This run uses the IHP SG13G2 PDK with a modified .lib file. The gates' delay, capacitance and power values were changed, so the results differ from those of the original IHP SG13G2. The other PDK files (.lef, .gds, wire RC) are unchanged.

===== config.mk =====
export PLATFORM = ihp-sg13g2
export DESIGN_NAME = mw_cook_ctrl_flat
export DESIGN_NICKNAME = d
export VERILOG_FILES = /design/src/rtl/mw_pkg.sv /design/src/rtl/mw_cook_ctrl_if.sv /design/src/rtl/mw_edge_det.sv /design/src/rtl/mw_cook_ctrl.sv /design/src/flat_wrapper.sv
export SDC_FILE = /design/constraint.sdc
export NUM_CORES = 1
export LEC_CHECK = 0
export ABC_AREA = 1
export BUFFER_PORTS_ARGS = -buffer_cell sg13g2_buf_2
export CELL_PAD_IN_SITES_DETAIL_PLACEMENT = 1
export CELL_PAD_IN_SITES_GLOBAL_PLACEMENT = 2
export CORE_ASPECT_RATIO = 0.6
export CORE_MARGIN = 25
export CORE_UTILIZATION = 32
export DETAILED_ROUTE_END_ITERATION = 8
export GPL_ROUTABILITY_DRIVEN = 1
export LIB_FILES = /design/modified/sg13g2_stdcell_typ_1p20V_25C.lib
export PLACE_DENSITY_LB_ADDON = 0.25
export SLEW_MARGIN = 40
export SYNTH_ARGS = -nofsm -noshare
export SYNTH_HDL_FRONTEND = slang
export SYNTH_SLANG_ARGS = --single-unit

===== constraint.sdc =====
create_clock -name clk -period 0.8 [get_ports clk]
set_input_delay 0.04 -clock clk [delete_from_list [all_inputs] [get_ports clk]]
set_output_delay 0.04 -clock clk [all_outputs]
set_load 0.005 [all_outputs]

===== src/rtl/mw_pkg.sv =====
// Shared types for the microwave cooking controller: state encoding, BCD time
// register layout and the BCD helper functions.
package mw_pkg;

    localparam int unsigned BCD_W = 4;

    typedef logic [BCD_W-1:0] bcd_t;

    typedef enum logic [1:0] {
        StIdle  = 2'd0,
        StCook  = 2'd1,
        StPause = 2'd2,
        StDone  = 2'd3
    } state_e;

    typedef struct packed {
        bcd_t min;
        bcd_t tens;
        bcd_t ones;
    } cook_time_t;

    // Caller guarantees t != 0:00, so the minute digit never wraps.
    function automatic cook_time_t bcd_dec(cook_time_t t);
        cook_time_t r;
        r = t;
        if (t.ones != '0) begin
            r.ones = t.ones - bcd_t'(1);
        end else if (t.tens != '0) begin
            r.tens = t.tens - bcd_t'(1);
            r.ones = bcd_t'(9);
        end else begin
            r.min  = t.min - bcd_t'(1);
            r.tens = bcd_t'(5);
            r.ones = bcd_t'(9);
        end
        return r;
    endfunction

    function automatic bcd_t onehot_to_bcd(logic [9:0] k);
        bcd_t r;
        r = '0;
        for (int i = 0; i < 10; i++) begin
            if (k[i]) r = bcd_t'(i);
        end
        return r;
    endfunction

endpackage


===== src/rtl/mw_cook_ctrl_if.sv =====
// Panel-side signal bundle of the cooking controller: keypad, buttons, door
// switch in; BCD display digits, magnetron, buzzer and debug state out.
interface mw_cook_ctrl_if;
    import mw_pkg::*;

    logic [9:0] kbd;
    logic       startn;
    logic       stopn;
    logic       clearn;
    logic       door_closed;
    bcd_t       sec_ones;
    bcd_t       sec_tens;
    bcd_t       min;
    logic       mag_on;
    logic       buzz;
    logic [1:0] state;

    modport master (
        output kbd, startn, stopn, clearn, door_closed,
        input  sec_ones, sec_tens, min, mag_on, buzz, state
    );

    modport slave (
        input  kbd, startn, stopn, clearn, door_closed,
        output sec_ones, sec_tens, min, mag_on, buzz, state
    );

endinterface


===== src/rtl/mw_edge_det.sv =====
// Registered rising-edge detector; callers invert active-low inputs so the
// reset value of zero means "released".
module mw_edge_det #(
    parameter int unsigned W = 1
) (
    input  logic         clk,
    input  logic         rstn,
    input  logic [W-1:0] level,
    output logic [W-1:0] pulse
);

    logic [W-1:0] level_q;

    always_ff @(posedge clk or negedge rstn) begin
        if (!rstn) level_q <= '0;
        else       level_q <= level;
    end

    assign pulse = level & ~level_q;

endmodule


===== src/rtl/mw_cook_ctrl.sv =====
// Microwave cooking controller: keypad digit entry, start/stop/clear/door FSM,
// 1 s countdown prescaler, magnetron enable and end-of-cycle buzzer.
module mw_cook_ctrl
    import mw_pkg::*;
#(
    parameter int unsigned TICK_DIV  = 100,
    parameter int unsigned DONE_SECS = 3
) (
    input logic          clk,
    input logic          rstn,
    mw_cook_ctrl_if.slave bus
);

    localparam int unsigned PW = (TICK_DIV > 1) ? $clog2(TICK_DIV) : 1;
    localparam int unsigned DW = (DONE_SECS > 1) ? $clog2(DONE_SECS) : 1;

    logic [9:0]    key_edge;
    logic [2:0]    btn_edge;
    logic          start_e, stop_e, clear_e, any_edge, tick, enter_run;
    state_e        state_q, state_d;
    cook_time_t    cook_q, cook_d;
    logic [PW-1:0] presc_q, presc_d;
    logic [DW-1:0] done_cnt_q, done_cnt_d;

    mw_edge_det #(.W(10)) u_kbd_edge (
        .clk   (clk),
        .rstn  (rstn),
        .level (bus.kbd),
        .pulse (key_edge)
    );

    mw_edge_det #(.W(3)) u_btn_edge (
        .clk   (clk),
        .rstn  (rstn),
        .level (~{bus.startn, bus.stopn, bus.clearn}),
        .pulse (btn_edge)
    );

    assign start_e  = btn_edge[2];
    assign stop_e   = btn_edge[1];
    assign clear_e  = btn_edge[0];
    assign any_edge = (|key_edge) | (|btn_edge);
    // Only meaningful in COOK/DONE; the prescaler is frozen elsewhere.
    assign tick     = (presc_q == PW'(TICK_DIV - 1));

    always_comb begin
        state_d = state_q;
        cook_d  = cook_q;
        unique case (state_q)
            StIdle: begin
                if (clear_e || stop_e) begin
                    cook_d = '0;
                end else if (start_e && (cook_q != '0) && bus.door_closed) begin
                    state_d = StCook;
                end else if ($onehot(key_edge)) begin
                    cook_d = '{min: cook_q.tens, tens: cook_q.ones, ones: onehot_to_bcd(key_edge)};
                end
            end
            StCook: begin
                if (clear_e) begin
                    state_d = StIdle;
                    cook_d  = '0;
                end else if (stop_e || !bus.door_closed) begin
                    state_d = StPause;
                end else if (tick) begin
                    cook_d = bcd_dec(cook_q);
                    if (cook_d == '0) state_d = StDone;
                end
            end
            StPause: begin
                if (clear_e || stop_e) begin
                    state_d = StIdle;
                    cook_d  = '0;
                end else if (start_e && bus.door_closed) begin
                    state_d = StCook;
                end
            end
            StDone: begin
                cook_d = '0;
                if (any_edge || (tick && (done_cnt_q == DW'(DONE_SECS - 1)))) state_d = StIdle;
            end
            default: state_d = StIdle;
        endcase
    end

    assign enter_run = (state_d != state_q) && ((state_d == StCook) || (state_d == StDone));

    always_comb begin
        presc_d    = presc_q;
        done_cnt_d = done_cnt_q;
        if (enter_run) begin
            presc_d = '0;
        end else if ((state_q == StCook) || (state_q == StDone)) begin
            presc_d = tick ? '0 : presc_q + PW'(1);
        end
        if ((state_d == StDone) && (state_q != StDone)) begin
            done_cnt_d = '0;
        end else if ((state_q == StDone) && tick) begin
            done_cnt_d = done_cnt_q + DW'(1);
        end
    end

    always_ff @(posedge clk or negedge rstn) begin
        if (!rstn) begin
            state_q    <= StIdle;
            cook_q     <= '0;
            presc_q    <= '0;
            done_cnt_q <= '0;
        end else begin
            state_q    <= state_d;
            cook_q     <= cook_d;
            presc_q    <= presc_d;
            done_cnt_q <= done_cnt_d;
        end
    end

    assign bus.sec_ones = cook_q.ones;
    assign bus.sec_tens = cook_q.tens;
    assign bus.min      = cook_q.min;
    assign bus.state    = state_q;
    assign bus.mag_on   = (state_q == StCook);
    assign bus.buzz     = (state_q == StDone);

endmodule


===== src/flat_wrapper.sv =====
// flat-port wrapper written by rule: the top's interface ports become plain ports
module mw_cook_ctrl_flat import mw_pkg::*;
#(
    parameter int unsigned TICK_DIV  = 100,
    parameter int unsigned DONE_SECS = 3
)
  (clk, rstn, bus_kbd, bus_startn, bus_stopn, bus_clearn, bus_door_closed, bus_sec_ones, bus_sec_tens, bus_min, bus_mag_on, bus_buzz, bus_state);
  mw_cook_ctrl_if bus_i ();
  input logic clk;
  input logic rstn;
  input wire logic [$bits(bus_i.kbd)-1:0] bus_kbd;
  input wire logic [$bits(bus_i.startn)-1:0] bus_startn;
  input wire logic [$bits(bus_i.stopn)-1:0] bus_stopn;
  input wire logic [$bits(bus_i.clearn)-1:0] bus_clearn;
  input wire logic [$bits(bus_i.door_closed)-1:0] bus_door_closed;
  output wire logic [$bits(bus_i.sec_ones)-1:0] bus_sec_ones;
  output wire logic [$bits(bus_i.sec_tens)-1:0] bus_sec_tens;
  output wire logic [$bits(bus_i.min)-1:0] bus_min;
  output wire logic [$bits(bus_i.mag_on)-1:0] bus_mag_on;
  output wire logic [$bits(bus_i.buzz)-1:0] bus_buzz;
  output wire logic [$bits(bus_i.state)-1:0] bus_state;
  assign bus_i.kbd = bus_kbd;
  assign bus_i.startn = bus_startn;
  assign bus_i.stopn = bus_stopn;
  assign bus_i.clearn = bus_clearn;
  assign bus_i.door_closed = bus_door_closed;
  assign bus_sec_ones = bus_i.sec_ones;
  assign bus_sec_tens = bus_i.sec_tens;
  assign bus_min = bus_i.min;
  assign bus_mag_on = bus_i.mag_on;
  assign bus_buzz = bus_i.buzz;
  assign bus_state = bus_i.state;
  mw_cook_ctrl #(.TICK_DIV(TICK_DIV), .DONE_SECS(DONE_SECS)) u_core (.clk(clk), .rstn(rstn), .bus(bus_i));
endmodule

===== ihp-sg13g2_excerpts/config.mk =====
# From ihp-sg13g2/config.mk (excerpt)
# The design's config.mk overrides what is set with ?=.
export DONT_USE_CELLS += \
sg13g2_lgcp_1 \
sg13g2_sighold \
sg13g2_slgcp_1 \
sg13g2_dfrbp_2
export IO_PLACER_V ?= Metal2
export IO_PLACER_H ?= Metal3
export MIN_ROUTING_LAYER    ?= Metal2
export MAX_ROUTING_LAYER    ?= Metal5

===== ihp-sg13g2_excerpts/tech.lef =====
# From ihp-sg13g2/lef/sg13g2_tech.lef (excerpt)
LAYER Metal2
  TYPE ROUTING ;
  DIRECTION VERTICAL ;
  PITCH 0.48 ;
  WIDTH 0.20 ;
END Metal2
LAYER Metal3
  TYPE ROUTING ;
  DIRECTION HORIZONTAL ;
  PITCH 0.42 ;
  WIDTH 0.20 ;
END Metal3
LAYER Metal4
  TYPE ROUTING ;
  DIRECTION VERTICAL ;
  PITCH 0.48 ;
  WIDTH 0.20 ;
END Metal4
LAYER Metal5
  TYPE ROUTING ;
  DIRECTION HORIZONTAL ;
  PITCH 0.42 ;
  WIDTH 0.20 ;
END Metal5
# From ihp-sg13g2/lef/sg13g2_stdcell.lef (excerpt)
SITE CoreSite
  CLASS CORE ;
  SIZE 0.48 BY 3.78 ;
END CoreSite

===== ihp-sg13g2_excerpts/setRC.tcl =====
# From ihp-sg13g2/setRC.tcl (excerpt)
# kohm/um and pF/um, for estimates until the routed wires are extracted.
set_layer_rc -layer Metal2 -resistance 2.53519E-03 -capacitance 1.69121E-04
set_layer_rc -layer Metal3 -resistance 1.54329E-03 -capacitance 1.82832E-04
set_layer_rc -layer Metal4 -resistance 6.31424E-04 -capacitance 1.66454E-04
set_layer_rc -layer Metal5 -resistance 6.84051E-04 -capacitance 8.57431E-05
set_wire_rc -signal -resistance 2.07259E-03 -capacitance 1.73072E-04
set_wire_rc -clock -resistance 2.48603E-03 -capacitance 1.44812E-04

===== ihp-sg13g2_excerpts/modified/cells.lib =====
/* Modified .lib (not the original IHP SG13G2 values) */
/* Excerpt of the modified library that the flow read. It holds, for a selection of cell families,
   the type with the most instances after synthesis of run 1. It also covers part of the worst setup
   path after synthesis of run 1. Delay tables are given for some arcs of that path, cut to the rows
   and columns near its slews and loads. The other tables are samples, cut to their first index
   points. Other cells, attributes and tables are omitted. */
/* /design/modified/sg13g2_stdcell_typ_1p20V_25C.lib (modified) */
library (sg13g2_stdcell_typ_1p20V_25C) {
  delay_model : table_lookup;
  capacitive_load_unit (1,pf);
  leakage_power_unit : "1pW";
  time_unit : "1ns";
  voltage_unit : "1V";
  input_threshold_pct_fall : 50;
  input_threshold_pct_rise : 50;
  nom_voltage : 1.2;
  output_threshold_pct_fall : 50;
  output_threshold_pct_rise : 50;
  slew_lower_threshold_pct_fall : 20;
  slew_lower_threshold_pct_rise : 20;
  slew_upper_threshold_pct_fall : 80;
  slew_upper_threshold_pct_rise : 80;
  power_lut_template (POWER_7x7ds1) {
    variable_1 : input_transition_time;
    variable_2 : total_output_net_capacitance;
  }
  lu_table_template (TIMING_DELAY_7x7ds1) {
    variable_1 : input_net_transition;
    variable_2 : total_output_net_capacitance;
  }
  power_lut_template (passive_POWER_7x1ds1) {
    variable_1 : input_transition_time;
  }
  cell (sg13g2_a21oi_1) {
    area : 9.072;
    cell_leakage_power : 98.4502;
    pin (Y) {
      direction : "output";
      function : "!((A1*A2)+B1)";
      max_capacitance : 0.3;
      timing () {
        related_pin : "A1";
        timing_sense : negative_unate;
        timing_type : combinational;
        cell_rise (TIMING_DELAY_7x7ds1) {
          index_1 ("0.0186, 0.0966");
          index_2 ("0.001, 0.0234, 0.039");
          values ( \
            "0.0272079, 0.103648, 0.155867", \
            "0.0421357, 0.122474, 0.174939" \
          );
        }
      }
    }
    pin (A1) {
      direction : "input";
      capacitance : 0.00415921;
    }
    pin (A2) {
      direction : "input";
      capacitance : 0.0042083;
    }
    pin (B1) {
      direction : "input";
      capacitance : 0.00397204;
    }
  }
  cell (sg13g2_and2_1) {
    area : 9.072;
    cell_leakage_power : 127.977;
    pin (X) {
      direction : "output";
      function : "(A*B)";
      max_capacitance : 0.3;
      timing () {
        related_pin : "A";
        timing_sense : positive_unate;
        timing_type : combinational;
        cell_rise (TIMING_DELAY_7x7ds1) {
          index_1 ("0.0186, 0.0966");
          index_2 ("0.001, 0.0234");
          values ( \
            "0.0377896, 0.0769967", \
            "0.0561377, 0.0958996" \
          );
        }
      }
    }
    pin (A) {
      direction : "input";
      capacitance : 0.00259341;
    }
    pin (B) {
      direction : "input";
      capacitance : 0.00258684;
    }
  }
  cell (sg13g2_buf_4) {
    area : 14.5152;
    cell_leakage_power : 472.296;
    pin (X) {
      direction : "output";
      function : "A";
      max_capacitance : 1.2;
      timing () {
        related_pin : "A";
        timing_sense : positive_unate;
        timing_type : combinational;
        cell_fall (TIMING_DELAY_7x7ds1) {
          index_1 ("0.0186, 0.0966");
          index_2 ("0.001, 0.0936");
          values ( \
            "0.0393401, 0.079787", \
            "0.0629024, 0.103985" \
          );
        }
      }
    }
    pin (A) {
      direction : "input";
      capacitance : 0.0039613;
    }
  }
  cell (sg13g2_dfrbpq_1) {
    area : 48.9888;
    cell_leakage_power : 566.673;
    pin (Q) {
      direction : "output";
      function : "IQ";
      max_capacitance : 0.3;
      timing () {
        related_pin : "CLK";
        timing_sense : non_unate;
        timing_type : rising_edge;
        cell_fall (TIMING_DELAY_7x7ds1) {
          index_1 ("0.0186, 0.0966, 0.174");
          index_2 ("0.0234, 0.039, 0.0648");
          values ( \
            "0.115015, 0.134052, 0.165472", \
            "0.135769, 0.154882, 0.186286", \
            "0.149659, 0.16875, 0.200144" \
          );
        }
      }
    }
    pin (CLK) {
      direction : "input";
      capacitance : 0.00307434;
      internal_power () {
        rise_power (passive_POWER_7x1ds1) {
          index_1 ("0.0186, 0.0966");
          values ( \
            "0.00596527, 0.00575667" \
          );
        }
      }
    }
    pin (D) {
      direction : "input";
      capacitance : 0.00157578;
    }
    pin (RESET_B) {
      direction : "input";
      capacitance : 0.00564619;
    }
    ff (IQ,IQN) {
      clear : "RESET_B'";
      clocked_on : "CLK";
      next_state : "D";
    }
  }
  cell (sg13g2_inv_1) {
    area : 5.4432;
    cell_leakage_power : 65.5233;
    pin (Y) {
      direction : "output";
      function : "!(A)";
      max_capacitance : 0.3;
      timing () {
        related_pin : "A";
        timing_sense : negative_unate;
        timing_type : combinational;
        cell_rise (TIMING_DELAY_7x7ds1) {
          index_1 ("0.0186, 0.0966, 0.174");
          index_2 ("0.001, 0.0234, 0.039");
          values ( \
            "0.0152179, 0.0628237, 0.0948214", \
            "0.0294767, 0.0942605, 0.127533", \
            "0.0365999, 0.119162, 0.156315" \
          );
        }
      }
    }
    pin (A) {
      direction : "input";
      capacitance : 0.00272408;
    }
  }
  cell (sg13g2_nand2_1) {
    area : 7.2576;
    cell_leakage_power : 111.306;
    pin (Y) {
      direction : "output";
      function : "!(A*B)";
      max_capacitance : 0.3;
      internal_power () {
        related_pin : "B";
        rise_power (POWER_7x7ds1) {
          index_1 ("0.0186, 0.0966");
          index_2 ("0.001, 0.0234, 0.039");
          values ( \
            "0.00170715, 0.00183627, 0.00181467", \
            "0.00157364, 0.00171714, 0.00172169" \
          );
        }
      }
    }
    pin (A) {
      direction : "input";
      capacitance : 0.00334768;
    }
    pin (B) {
      direction : "input";
      capacitance : 0.00345462;
    }
  }
  cell (sg13g2_nand2_2) {
    area : 10.8864;
    pin (Y) {
      direction : "output";
      function : "!(A*B)";
      max_capacitance : 0.6;
      timing () {
        related_pin : "A";
        timing_sense : negative_unate;
        timing_type : combinational;
        cell_rise (TIMING_DELAY_7x7ds1) {
          index_1 ("0.0186, 0.0966");
          index_2 ("0.001, 0.0468");
          values ( \
            "0.0143114, 0.0606852", \
            "0.0272803, 0.0905464" \
          );
        }
        cell_fall (TIMING_DELAY_7x7ds1) {
          index_1 ("0.0186, 0.0966, 0.174");
          index_2 ("0.001, 0.0468");
          values ( \
            "0.0194313, 0.0899409", \
            "0.0340649, 0.118919", \
            "0.0423216, 0.14409" \
          );
        }
      }
    }
    pin (A) {
      direction : "input";
      capacitance : 0.00648628;
    }
    pin (B) {
      direction : "input";
      capacitance : 0.00662723;
    }
  }
  cell (sg13g2_nand4_1) {
    area : 10.8864;
    pin (Y) {
      direction : "output";
      function : "!(A*B*C*D)";
      max_capacitance : 0.3;
      timing () {
        related_pin : "A";
        timing_sense : negative_unate;
        timing_type : combinational;
        cell_fall (TIMING_DELAY_7x7ds1) {
          index_1 ("0.0186, 0.0966, 0.174, 0.3294");
          index_2 ("0.001, 0.0234, 0.039");
          values ( \
            "0.0399995, 0.165347, 0.251101", \
            "0.0582987, 0.188651, 0.274726", \
            "0.0711921, 0.211921, 0.298538", \
            "0.0896455, 0.253977, 0.344903" \
          );
        }
      }
    }
    pin (A) {
      direction : "input";
      capacitance : 0.00333039;
    }
    pin (B) {
      direction : "input";
      capacitance : 0.00349199;
    }
    pin (C) {
      direction : "input";
      capacitance : 0.00351372;
    }
    pin (D) {
      direction : "input";
      capacitance : 0.00347923;
    }
  }
  cell (sg13g2_nor2_1) {
    area : 7.2576;
    cell_leakage_power : 72.9727;
    pin (Y) {
      direction : "output";
      function : "!(A+B)";
      max_capacitance : 0.3;
    }
    pin (A) {
      direction : "input";
      capacitance : 0.00380085;
    }
    pin (B) {
      direction : "input";
      capacitance : 0.00364882;
    }
  }
  cell (sg13g2_nor2_2) {
    area : 10.8864;
    pin (Y) {
      direction : "output";
      function : "!(A+B)";
      max_capacitance : 0.3;
      timing () {
        related_pin : "A";
        timing_sense : negative_unate;
        timing_type : combinational;
        cell_rise (TIMING_DELAY_7x7ds1) {
          index_1 ("0.0186, 0.0966");
          index_2 ("0.001, 0.0234, 0.039, 0.0648");
          values ( \
            "0.0315157, 0.0849624, 0.121248, 0.180993", \
            "0.0501825, 0.109518, 0.146441, 0.206524" \
          );
        }
      }
    }
    pin (A) {
      direction : "input";
      capacitance : 0.00725415;
    }
    pin (B) {
      direction : "input";
      capacitance : 0.0070054;
    }
  }
  cell (sg13g2_o21ai_1) {
    area : 9.072;
    cell_leakage_power : 211.489;
    pin (Y) {
      direction : "output";
      function : "!((A1+A2)*B1)";
      max_capacitance : 0.3;
      timing () {
        related_pin : "A1";
        timing_sense : negative_unate;
        timing_type : combinational;
        cell_rise (TIMING_DELAY_7x7ds1) {
          index_1 ("0.0186, 0.0966");
          index_2 ("0.001, 0.0234, 0.039");
          values ( \
            "0.0414417, 0.138649, 0.20521", \
            "0.0591159, 0.15874, 0.225477" \
          );
        }
      }
      internal_power () {
        related_pin : "B1";
        rise_power (POWER_7x7ds1) {
          index_1 ("0.0186, 0.0966");
          index_2 ("0.001, 0.0234, 0.039");
          values ( \
            "0.00153626, 0.00200214, 0.00199522", \
            "0.00139714, 0.00178803, 0.00182338" \
          );
        }
      }
    }
    pin (A1) {
      direction : "input";
      capacitance : 0.0034727;
    }
    pin (A2) {
      direction : "input";
      capacitance : 0.00344082;
    }
    pin (B1) {
      direction : "input";
      capacitance : 0.00330592;
    }
  }
  cell (sg13g2_or2_1) {
    area : 9.072;
    cell_leakage_power : 150.512;
    pin (X) {
      direction : "output";
      function : "(A+B)";
      max_capacitance : 0.3;
      timing () {
        related_pin : "A";
        timing_sense : positive_unate;
        timing_type : combinational;
        cell_rise (TIMING_DELAY_7x7ds1) {
          index_1 ("0.0186, 0.0966");
          index_2 ("0.001, 0.0234");
          values ( \
            "0.0315654, 0.068511", \
            "0.052377, 0.0896157" \
          );
        }
      }
    }
    pin (A) {
      direction : "input";
      capacitance : 0.00274031;
    }
    pin (B) {
      direction : "input";
      capacitance : 0.0025498;
    }
  }
  cell (sg13g2_xnor2_1) {
    area : 14.5152;
    cell_leakage_power : 296.046;
    pin (Y) {
      direction : "output";
      function : "!(A^B)";
      max_capacitance : 0.3;
      timing () {
        related_pin : "A";
        timing_sense : non_unate;
        timing_type : combinational;
        cell_rise (TIMING_DELAY_7x7ds1) {
          index_1 ("0.0186, 0.0966");
          index_2 ("0.001, 0.0234");
          values ( \
            "0.0549401, 0.188279", \
            "0.0827572, 0.220769" \
          );
        }
      }
    }
    pin (A) {
      direction : "input";
      capacitance : 0.00545314;
    }
    pin (B) {
      direction : "input";
      capacitance : 0.00493566;
    }
  }
}

# results with the modified .lib
* The excerpt's cells in the synthesized netlist of run 1
** Cells by type
- nand2_1 :: count 89, total area 645.9 sq um
- inv_1 :: count 38, total area 206.8 sq um
- dfrbpq_1 :: count 36, total area 1763.6 sq um
- o21ai_1 :: count 26, total area 235.9 sq um
- nor2_1 :: count 23, total area 166.9 sq um
- a21oi_1 :: count 12, total area 108.9 sq um
- nand2_2 :: count 10, total area 108.9 sq um
- and2_1 :: count 7, total area 63.5 sq um
- nand4_1 :: count 6, total area 65.3 sq um
- nor2_2 :: count 6, total area 65.3 sq um
- buf_4 :: count 4, total area 58.1 sq um
- xnor2_1 :: count 3, total area 43.5 sq um
- or2_1 :: count 3, total area 27.2 sq um
- types not in the excerpt (14) :: count 45, total area 453.6 sq um
- all cells :: count 308, total area 4013.4 sq um

* Worst setup path after synthesis of run 1, arc by arc
No wires, ideal clock.
** Start of the path
- Path kind :: register to register
- Clock arrival at the launching flip-flop :: 0.0000 ns
** Arcs
- dfrbpq_1 :: pins CLK -> Q, edges rise -> fall, slew at the input 0.0000 ns, load 0.0249 pF, arc delay 0.1119 ns
- nor2_2 :: pins A -> Y, edges fall -> rise, slew at the input 0.0458 ns, load 0.0254 pF, arc delay 0.0981 ns
- nand4_1 :: pins A -> Y, edges rise -> fall, slew at the input 0.0981 ns, load 0.0167 pF, arc delay 0.1499 ns
- nor2_2 :: pins B -> Y, edges fall -> rise, slew at the input 0.1526 ns, load 0.0068 pF, arc delay 0.0668 ns
- nand4_1 :: pins A -> Y, edges rise -> fall, slew at the input 0.0548 ns, load 0.0064 pF, arc delay 0.0792 ns
- nand2_2 :: pins A -> Y, edges fall -> rise, slew at the input 0.0778 ns, load 0.0126 pF, arc delay 0.0391 ns
- nand2_2 :: pins A -> Y, edges rise -> fall, slew at the input 0.0324 ns, load 0.0103 pF, arc delay 0.0368 ns
- inv_1 :: pins A -> Y, edges fall -> rise, slew at the input 0.0316 ns, load 0.0069 pF, arc delay 0.0309 ns
- nand2_2 :: pins B -> Y, edges rise -> fall, slew at the input 0.0284 ns, load 0.0104 pF, arc delay 0.0401 ns
- buf_4 :: pins A -> X, edges fall -> fall, slew at the input 0.0318 ns, load 0.0330 pF, arc delay 0.0573 ns
- nand2_1 :: pins A -> Y, edges fall -> rise, slew at the input 0.0252 ns, load 0.0066 pF, arc delay 0.0287 ns
- nand2_2 :: pins A -> Y, edges rise -> fall, slew at the input 0.0293 ns, load 0.0016 pF, arc delay 0.0224 ns
** End of the path
- Data arrival time :: 0.7612 ns
- Required time :: 0.7364 ns
- Slack :: -0.0247 ns

# results with the modified .lib
==> results.tsv, run 1 <==
metric	value	unit
p_int	3.384	mW
finalPower	6.140	mW
clkTransAtPathRegs	0.02	ns
netlist_top_cells_count	nand2_1 (89), inv_1 (38), dfrbpq_1 (36)	
syn-instance-count	308	
place_congestion	0.4750	
hold_violations	0	
fin_ws	-0.08707	ns
ys.flop_type	dfrbpq_1	
via_per_inst	5.345	
dieArea	26610	um2
crit_chain	inv_2 > nand4_1 > nand2_1 > nand2_2 > buf_4 > a21oi_2 > nand3_1 > nand2_2 > nand2_2 > a21oi_2 > buf_8 > nand2_1 > nand2_1	
whs_path_depth	2	
cts_tree	done	
fillers	891	
ioPinCount	32	
max_cap_viol_count	0	
slew_headroom	0.9391	
die_y	136.8	um
p_switching	2.756	mW
yosysWarnings	1	
critical-path-top-delay-family	simple AND/OR/NAND/NOR gates	
drc	0	
synth_area	4013	um2
area_growth	37.03	%
tightestPinTransition	0.1528	ns
core	11980	um2
grt_pass1_wl	15880	um
p_sw_frac	0.4488	
fin_crit	0.8871	ns
cp.buffers_inverters	3	
antenna_found_initial	0	
drv_fanout	0	
hpwl	8098	um
die_w	194.6	um
skew	0.002412	ns
pwr-share-clk	0.197	
start_util	0.3352	
critical_path_required	0.84	ns
max_freq	1127	MHz
ir_drop	59010	uV
grt_max_degree	9	
slowest_delay	0.12	ns
avgSynthCellArea	13.03	um2
nWellTaps	0	
violations	negative setup slack	
ant_nets	0	
hold_path_class	input port to flip-flop	
synth_fp_nets	324	
num_vias	2357	
outcome	complete, but fails checks	
crit_slowest_cell	nand4_1	
postLayoutCoreUtil	0.4592	
wl_per_cell	23.29	um
track_usage	0.05222	
clk_latency	0.10	ns
drive_above_1_share	0.2834	
cp.arrival	0.93	ns
finalNetCount	453	
overflow	0	
ctsHtreeMaxLevel	3	
crit_fanout	8	
synth.most_common_cell	nand2_1	
row_count	22	
drt_iter0_drc	121	
fin_crit_sh	1.109	
yosysUniqueCellTypes	27	
drv_slew	0	
place_ws	-0.06529	ns
p_seq_frac	0.302	
cts_max_path_buffers	2	
drtPass1Iterations	4	
crit_cells	13	
p_comb_frac	0.501	
cts_root_buffer	buf_8	
setup_viol	21	
start_kind	flip-flop	
wirelength	10270	um
cts_buffers	9	
worstSetupPathType	flip-flop to flip-flop	
ys_seq_area_frac	0.4394	
tns	-1.225	ns
synth_top_area_share	0.4394	
synth_top_cell_by_area	dfrbpq_1	
p_leak	358.0	nW
powerDensity	1116	nW/um2
cts.sinks	36	
netlist_top_cells_area	dfrbpq_1 (44%), nand2_1 (16%), o21ai_1 (5.9%)	
diodes	0	
end_kind	flip-flop	
grt_pass1_vias	2584	
yosys_register_bits	36	
place.port_buffers	31	
worstRegToRegCells	13	
rsz0062_at_grt	yes	
==> metal layers <==
layer / share of wire / routed length, um / vias up / global-route usage
Metal5: 0 / 0 / - / 0
Metal4: 0.012 / 125 / 0 / 0
Metal3: 0.51 / 5196 / 20 / 0.09664
Metal2: 0.48 / 4950 / 1072 / 0.1142
Metal1: - / - / 1265 / -
==> layout by cell type (no fill, tap or decap), types with 3 or more instances in the layout <==
master,n
dfrbpq_2,5
a21oi_1,11
buf_1,66
nand2_2,35
dfrbpq_1,31
buf_4,6
and2_2,3
nor2_2,9
nand2_1,64
buf_8,13
and2_1,6
xnor2_1,3
inv_2,5
nand3_1,17
inv_1,35
a21oi_2,3
o21ai_1,26
nand4_1,6
nor2_1,20
or2_1,3
dlygate4sd3_1,10
nand2b_1,9
buf_2,42
==> final cells by class <==
| type | instances | area [um2] | share of cell area |
|---|---|---|---|
| Timing Repair Buffer | 122 | 1154 | 0.2098 |
| Inverter | 42 | 248.6 | 0.04520 |
| Multi-Input combinational cell | 226 | 2061 | 0.3748 |
| Sequential cell | 36 | 1773 | 0.3223 |
| Clock buffer | 15 | 263.1 | 0.04784 |
==> metrics by stage <==
step	instances	hold slack (ns)	area, um2
final	441	0.01099	5499
after global placement	407	0.09736	4852
after global routing	441	0.003725	5499
after CTS	437	0.001901	5378
after floorplan	308	0.05773	4055
after detailed placement	407	0.09786	4852
==> worst paths after layout <==
kind / startpoint / end / slack [ns]
min in group asynchronous: rstn / u_core.u_kbd_edge.level_q[6] / 0.07
max in group asynchronous: rstn / u_core.presc_q[2] / 0.48
hold reg to reg: u_core.bus.min[1] / u_core.bus.min[1] / 0.18
setup reg to reg: u_core.u_kbd_edge.level_q[3] / u_core.bus.sec_tens[0] / -0.09
hold / removal: bus_clearn / u_core.u_btn_edge.level_q[0] / 0.01
setup / recovery: u_core.u_kbd_edge.level_q[3] / u_core.bus.sec_tens[0] / -0.09
==> logic make-up (layout without fill, tap and decap cells) <==
family          after synthesis  after routing  synth area share
flops                        36             36            0.4394
simple gates                178            178            0.3662
buf+inv                      46            179           0.07414
compound gates               43             43            0.1022
xor+xnor                      5              5           0.01808
==> what timing repair did <==
item | 4_1_cts | 5_1_grt
setup endpoints to repair | 21 | 22
gates resized for setup | 12 | 24
hold buffers | 10 | 0
pin swaps | 10 | 13
hold endpoints to repair | 10 | 0
setup buffers | 6 | 4
==> power groups by stage <==
stage | Combinational (mW) | Clock, mW | Sequential, mW
after global routing | 3.46 | 1.33 | 1.90
after global placement | 2.66 | 0 | 1.85
after floorplan | 1.44 | 0 | 1.92
final | 3.08 | 1.21 | 1.85
after CTS | 2.88 | 1.24 | 1.86
after detailed placement | 2.72 | 0 | 1.86
==> flip-flops by register name, summed over array words and instances (netlist names) <==
signal / cells
u_core.bus.min: 4
u_core.done_cnt_q: 2
u_core.bus.sec_tens: 4
u_core.u_kbd_edge.level_q: 10
u_core.bus.sec_ones: 4
u_core.u_btn_edge.level_q: 3
u_core.presc_q: 7
u_core.bus.state: 2
Power figures use the tool's default switching activity.
==> inputs of run 2 (changes only) <==
- ABC_AREA: 1 -> not set
- CORE_UTILIZATION: 32 -> 33
- SKIP_CTS_REPAIR_TIMING: not set -> 1
# results with the modified .lib
==> results.tsv, run 2 <==
metric	value	unit	change
end_kind	flip-flop		
whs_path_depth	2		unchanged
ant_nets	0		unchanged
cts_max_path_buffers	2		unchanged
ys.flop_type	dfrbpq_1		
max_freq	1024	MHz	-9.2%
cp.arrival	1.01	ns	+0.08 ns
rsz0062_at_grt	yes		
critical_path_required	0.84	ns	about the same
yosysUniqueCellTypes	30		+11%
start_util	0.3492		+0.01400
wirelength	10280	um	+0.12%
netlist_top_cells_count	dfrbpq_1 (36), o21ai_1 (35), nand2_1 (29)		
p_leak	311.3	nW	-13%
top_register	u_core.u_kbd_edge.level_q		
fin_crit	0.9766	ns	+0.08952 ns
drv_slew	0		unchanged
critical-path-top-delay-family	XOR/XNOR gates		
syn-instance-count	262		-15%
grt_pass1_wl	15900	um	+0.18%
synth_top_area_share	0.4588		+0.01933
row_count	21		-4.5%
grt_max_degree	9		unchanged
ctsHtreeMaxLevel	3		unchanged
top_regs	u_core.u_kbd_edge.level_q x10, u_core.presc_q x7		
place_ws	-0.2031	ns	-0.1378 ns
p_int	2.857	mW	-16%
die_y	133.6	um	-2.3%
cts_root_buffer	buf_8		
ir_drop	13100	uV	-78%
place.port_buffers	31		unchanged
fillers	815		-8.5%
p_sw_frac	0.4105		-0.03831
clkTransAtPathRegs	0.02	ns	about the same
slowest_delay	0.18	ns	+0.06 ns
via_per_inst	5.717		+7.0%
hold_violations	0		unchanged
avgSynthCellArea	14.67	um2	+13%
die_w	189.3	um	-2.7%
violations	negative setup slack		
cts_buffers	9		unchanged
final_cell_mix	buf_1 (77), buf_2 (53), o21ai_1 (35), dfrbpq_1 (31), nand2_1 (27)		
core	11010	um2	-8.0%
nWellTaps	0		unchanged
wl_per_cell	25.33	um	+8.7%
ys_seq_area_frac	0.4588		+0.01933
drtPass1Iterations	4		unchanged
cp.buffers_inverters	2		-1
cts.sinks	36		unchanged
hpwl	7961	um	-1.7%
worstRegToRegCells	9		-4
tns	-1.986	ns	-0.7611 ns
yosysWarnings	1		unchanged
outcome	complete, but fails checks		
hold_path_class	input port to flip-flop		
fin_ws	-0.1766	ns	-0.08952 ns
area_growth	38.46	%	
crit_cells	9		-4
largest_reg_flops	10		unchanged
grt_pass1_vias	2510		-2.9%
num_vias	2321		-1.5%
p_comb_frac	0.391		-0.110
final_common_cell	buf_1		
drt_iter0_drc	84		-31%
regArea	1773	um2	unchanged
drc	0		unchanged
r2r_slack	-0.18	ns	-0.09 ns
multi_input_area	2021	um2	-1.9%
drive_above_1_share	0.2192		-0.06423
fin_crit_sh	1.221		+0.1119
max_cap_viol_count	0		unchanged
start_kind	flip-flop		
synth_area	3845	um2	-4.2%
netlist_top_cells_area	dfrbpq_1 (46%), o21ai_1 (8.3%), nand2_1 (5.5%)		
crit_slowest_cell	mux2_2		
overflow	0		unchanged
diodes	0		unchanged
dieArea	25300	um2	-4.9%
tightestPinTransition	0.1581	ns	+0.005245 ns
antenna_found_initial	0		unchanged
setup_viol	14		-33%
slew_headroom	0.9370		-0.002092
synth_fp_nets	278		-14%
p_switching	1.990	mW	-28%
synth.most_common_cell	dfrbpq_1		
finalNetCount	420		-7.3%
p_seq_frac	0.363		+0.061
clk_latency	0.10	ns	about the same
pwr-share-clk	0.246		+0.049
yosys_register_bits	36		unchanged
powerDensity	910.4	nW/um2	-18%
track_usage	0.05475		+0.002524
place_congestion	0.4829		+1.7%
crit_fanout	4		-4
detailed_place.area	4790	um2	-1.3%
crit_chain	nor2b_2 > xor2_1 > xor2_1 > mux2_2 > a221oi_1 > buf_2 > buf_2 > a21o_1 > o21ai_1		
cts_tree	done		
synth_top_cell_by_area	dfrbpq_1		
ioPinCount	32		unchanged
worstSetupPathType	flip-flop to flip-flop		
finalPower	4.846	mW	-21%
skew	0.002229	ns	-0.0001823 ns
drv_fanout	0		unchanged
final_cell_area	5323	um2	-3.2%
-- run 2: cell count changes after synthesis, moves of 10 or more --
cell	change
nand2_2	-10
nor2b_1	+10
nand3_1	-11
inv_1	-18
nand2_1	-60
-- run 2: final timing paths --
kind                                               from                           end
min reg2reg                           u_core.presc_q[2]             u_core.presc_q[2]
max                        u_core.u_kbd_edge.level_q[1]        u_core.bus.sec_ones[1]
min in group asynchronous                          rstn        u_core.bus.sec_ones[3]
min                                          bus_startn  u_core.u_btn_edge.level_q[2]
max in group asynchronous                          rstn             u_core.presc_q[6]
max reg2reg                u_core.u_kbd_edge.level_q[1]        u_core.bus.sec_ones[1]
-- run 2: cells by family (layout without fill, tap and decap cells) --
logic type	after synthesis	in the layout	share of synthesized area
and+or+nand+nor	117	117	0.2676
buffers and inverters	25	169	0.03965
DFF	36	36	0.4588
AOI/OAI and AO/OA	74	74	0.1939
xor gates and xnor gates	8	8	0.03021
muxes	2	2	0.009911
-- run 2: routing by layer --
metal / wire length (um) / track usage / part of all wire / up-vias
Metal1: - / - / - / 1225
Metal2: 5242 / 0.1254 / 0.51 / 1071
Metal3: 4935 / 0.09671 / 0.48 / 23
Metal4: 100 / 0 / 0.0097 / 2
Metal5: 5 / 0 / 0.00049 / -
-- run 2: layout make-up --
type | count | area share
sequential | 36 | 0.3330
multi-input combinational | 201 | 0.3797
timing repair buffer | 136 | 0.2202
clock buffer | 13 | 0.04669
inverter | 20 | 0.02045
-- run 2: per-stage QoR --
stage	utilization	std cells	hold WS [ns]
after floorplan	-	262	0.05773
after global placement	0.4350	376	0.09786
after detailed placement	0.4350	376	0.09925
after CTS	0.4576	389	-0.01467
after global routing	0.4834	406	0.004017
final	0.4834	406	0.01032
-- run 2: power groups by stage --
| stage | sequential (mW) | clock, mW | combinational, mW |
|---|---|---|---|
| finish | 1.76 | 1.19 | 1.89 |
| global route | 1.80 | 1.28 | 2.15 |
| CTS | 1.75 | 1.20 | 1.81 |
| detailed placement | 1.75 | 0 | 1.79 |
| global placement | 1.74 | 0 | 1.75 |
| floorplan | 1.84 | 0 | 0.858 |
==> inputs of run 3 (changes only) <==
- RECOVER_POWER: not set -> 100
# results with the modified .lib
==> results.tsv, run 3 (same netlist as run 2, synthesis figures left out) <==
metric	value	unit	change
outcome	complete, but fails checks		
violations	negative setup slack		
pwr-share-clk	0.246		about the same
die_w	189.3	um	unchanged
dieArea	25300	um2	unchanged
die_y	133.6	um	unchanged
tightestPinTransition	0.1614	ns	+0.003321 ns
cp.buffers_inverters	2		unchanged
cts_root_buffer	buf_8		
p_sw_frac	0.4106		about the same
antenna_found_initial	0		unchanged
drv_slew	0		unchanged
final_cell_mix	buf_1 (83), buf_2 (47), o21ai_1 (35), dfrbpq_1 (31), nand2_1 (27)		
top_regs	u_core.u_kbd_edge.level_q x10, u_core.presc_q x7		
max_cap_viol_count	0		unchanged
slowest_delay	0.18	ns	about the same
finalNetCount	420		unchanged
hold_violations	0		unchanged
drive_above_1_share	0.2044		-0.01478
fin_crit	0.9766	ns	unchanged
grt-busiest-layer	Metal2		
ioPinCount	32		unchanged
fillers	817		+0.25%
finalPower	4.844	mW	about the same
p_comb_frac	0.391		about the same
grt_pass1_wl	15900	um	unchanged
cts.sinks	36		unchanged
overflow	0		unchanged
stdcell_count	406		unchanged
core	11010	um2	unchanged
fin_crit_sh	1.221		unchanged
p_int	2.854	mW	about the same
final_cell_area	5313	um2	-0.20%
track_usage	0.05475		unchanged
row_count	21		unchanged
skew	0.002233	ns	+0.000003170 ns
start_kind	flip-flop		
crit_fanout	4		unchanged
ctsHtreeMaxLevel	3		unchanged
clkTransAtPathRegs	0.02	ns	about the same
p_seq_frac	0.364		about the same
powerDensity	911.7	nW/um2	+0.15%
grt_pass1_vias	2510		unchanged
area_growth	38.18	%	
cp.arrival	1.01	ns	about the same
gr-usage-metal4	0		unchanged
cts_tree	done		
grt_max_degree	9		unchanged
fin_ws	-0.1766	ns	unchanged
nWellTaps	0		unchanged
place.port_buffers	31		unchanged
clk_latency	0.10	ns	about the same
detailed_place.area	4790	um2	unchanged
crit_slowest_cell	mux2_2		
end_kind	flip-flop		
slew_headroom	0.9356		-0.001324
setup_viol	14		unchanged
final_common_cell	buf_1		
critical-path-top-delay-family	XOR/XNOR gates		
worstSetupPathType	flip-flop to flip-flop		
metal2_usage	0.1254		unchanged
ant_nets	0		unchanged
critical_path_required	0.84	ns	about the same
max_freq	1024	MHz	unchanged
wl_per_cell	25.31	um	about the same
drv_fanout	0		unchanged
crit_chain	nor2b_2 > xor2_1 > xor2_1 > mux2_2 > a221oi_1 > buf_2 > buf_2 > a21o_1 > o21ai_1		
fin_hold_ws	0.01814	ns	+0.007816 ns
wirelength	10280	um	about the same
p_switching	1.989	mW	about the same
start_util	0.3492		unchanged
hpwl	7961	um	unchanged
hold_path_class	input port to flip-flop		
place_congestion	0.4829		unchanged
dp.cells	376		unchanged
diodes	0		unchanged
top_register	u_core.u_kbd_edge.level_q		
p_leak	311.0	nW	about the same
drt_iter0_drc	82		-2.4%
num_vias	2323		+0.086%
via_per_inst	5.722		about the same
rsz0062_at_grt	yes		
drtPass1Iterations	4		unchanged
drc	0		unchanged
cts_buffers	9		unchanged
largest_reg_flops	10		unchanged
use_metal3	0.09671		unchanged
cts_max_path_buffers	2		unchanged
ir_drop	13120	uV	+0.12%
[run 3: changes by cell type in the layout (fill, tap and decap cells not counted)]
| cell | before | now |
|---|---|---|
| buf_2 | 53 | 47 |
| buf_1 | 77 | 83 |
[run 3: path summary, 6_finish.rpt]
kind / slack (ns) / cells after the start / endpoint / startpoint
worst max-delay path: -0.18 / 9 / u_core.bus.sec_ones[1] / u_core.u_kbd_edge.level_q[1]
worst min-delay path: 0.02 / 2 / u_core.u_btn_edge.level_q[2] / bus_startn
worst max register to register: -0.18 / 9 / u_core.bus.sec_ones[1] / u_core.u_kbd_edge.level_q[1]
worst min register to register: 0.17 / 2 / u_core.presc_q[2] / u_core.presc_q[2]
max in group asynchronous: 0.39 / 3 / u_core.presc_q[6] / rstn
min in group asynchronous: 0.15 / 1 / u_core.bus.sec_ones[3] / rstn
[run 3: cell type report]
class | instances | area (um2) | share of cell area
multi-input combinational | 201 | 2021 | 0.3805
timing repair buffer | 136 | 1161 | 0.2186
sequential | 36 | 1773 | 0.3337
inverter | 20 | 108.9 | 0.02049
clock buffer | 13 | 248.6 | 0.04679
[run 3: power by group through the flow]
stage	Clock (mW)	Sequential, mW	Combinational (mW)
6_report	1.19	1.76	1.89
5_1_grt	1.28	1.80	2.14
4_1_cts	1.20	1.75	1.81
3_5_place_dp	0	1.75	1.79
3_3_place_gp	0	1.74	1.75
2_1_floorplan	0	1.84	0.858
[run 3: worst reg2reg max path, stage delays in order (launching register included)]
cell,delay (ns)
dfrbpq_2,0.10
nor2b_2,0.05
xor2_1,0.15
xor2_1,0.15
mux2_2,0.18
a221oi_1,0.08
buf_2,0.07
buf_2,0.06
a21o_1,0.06
o21ai_1,0.03
[run 3: layer usage]
metal	share of wire	routed length, um	vias to the layer above
Metal5	0.00049	5	-
Metal4	0.011	111	2
Metal3	0.48	4924	25
Metal2	0.51	5236	1072
Metal1	-	-	1224
[run 3: per-stage QoR]
step                utilization  setup slack (ns)  TNS [ns]
detailed placement       0.4350           -0.2031    -2.448
finish                   0.4825           -0.1766    -1.984
global route             0.4825           -0.2530    -3.037
floorplan                     -           -0.2383    -2.508
CTS                      0.4576           -0.1931    -2.364
global placement         0.4350           -0.1933    -2.450
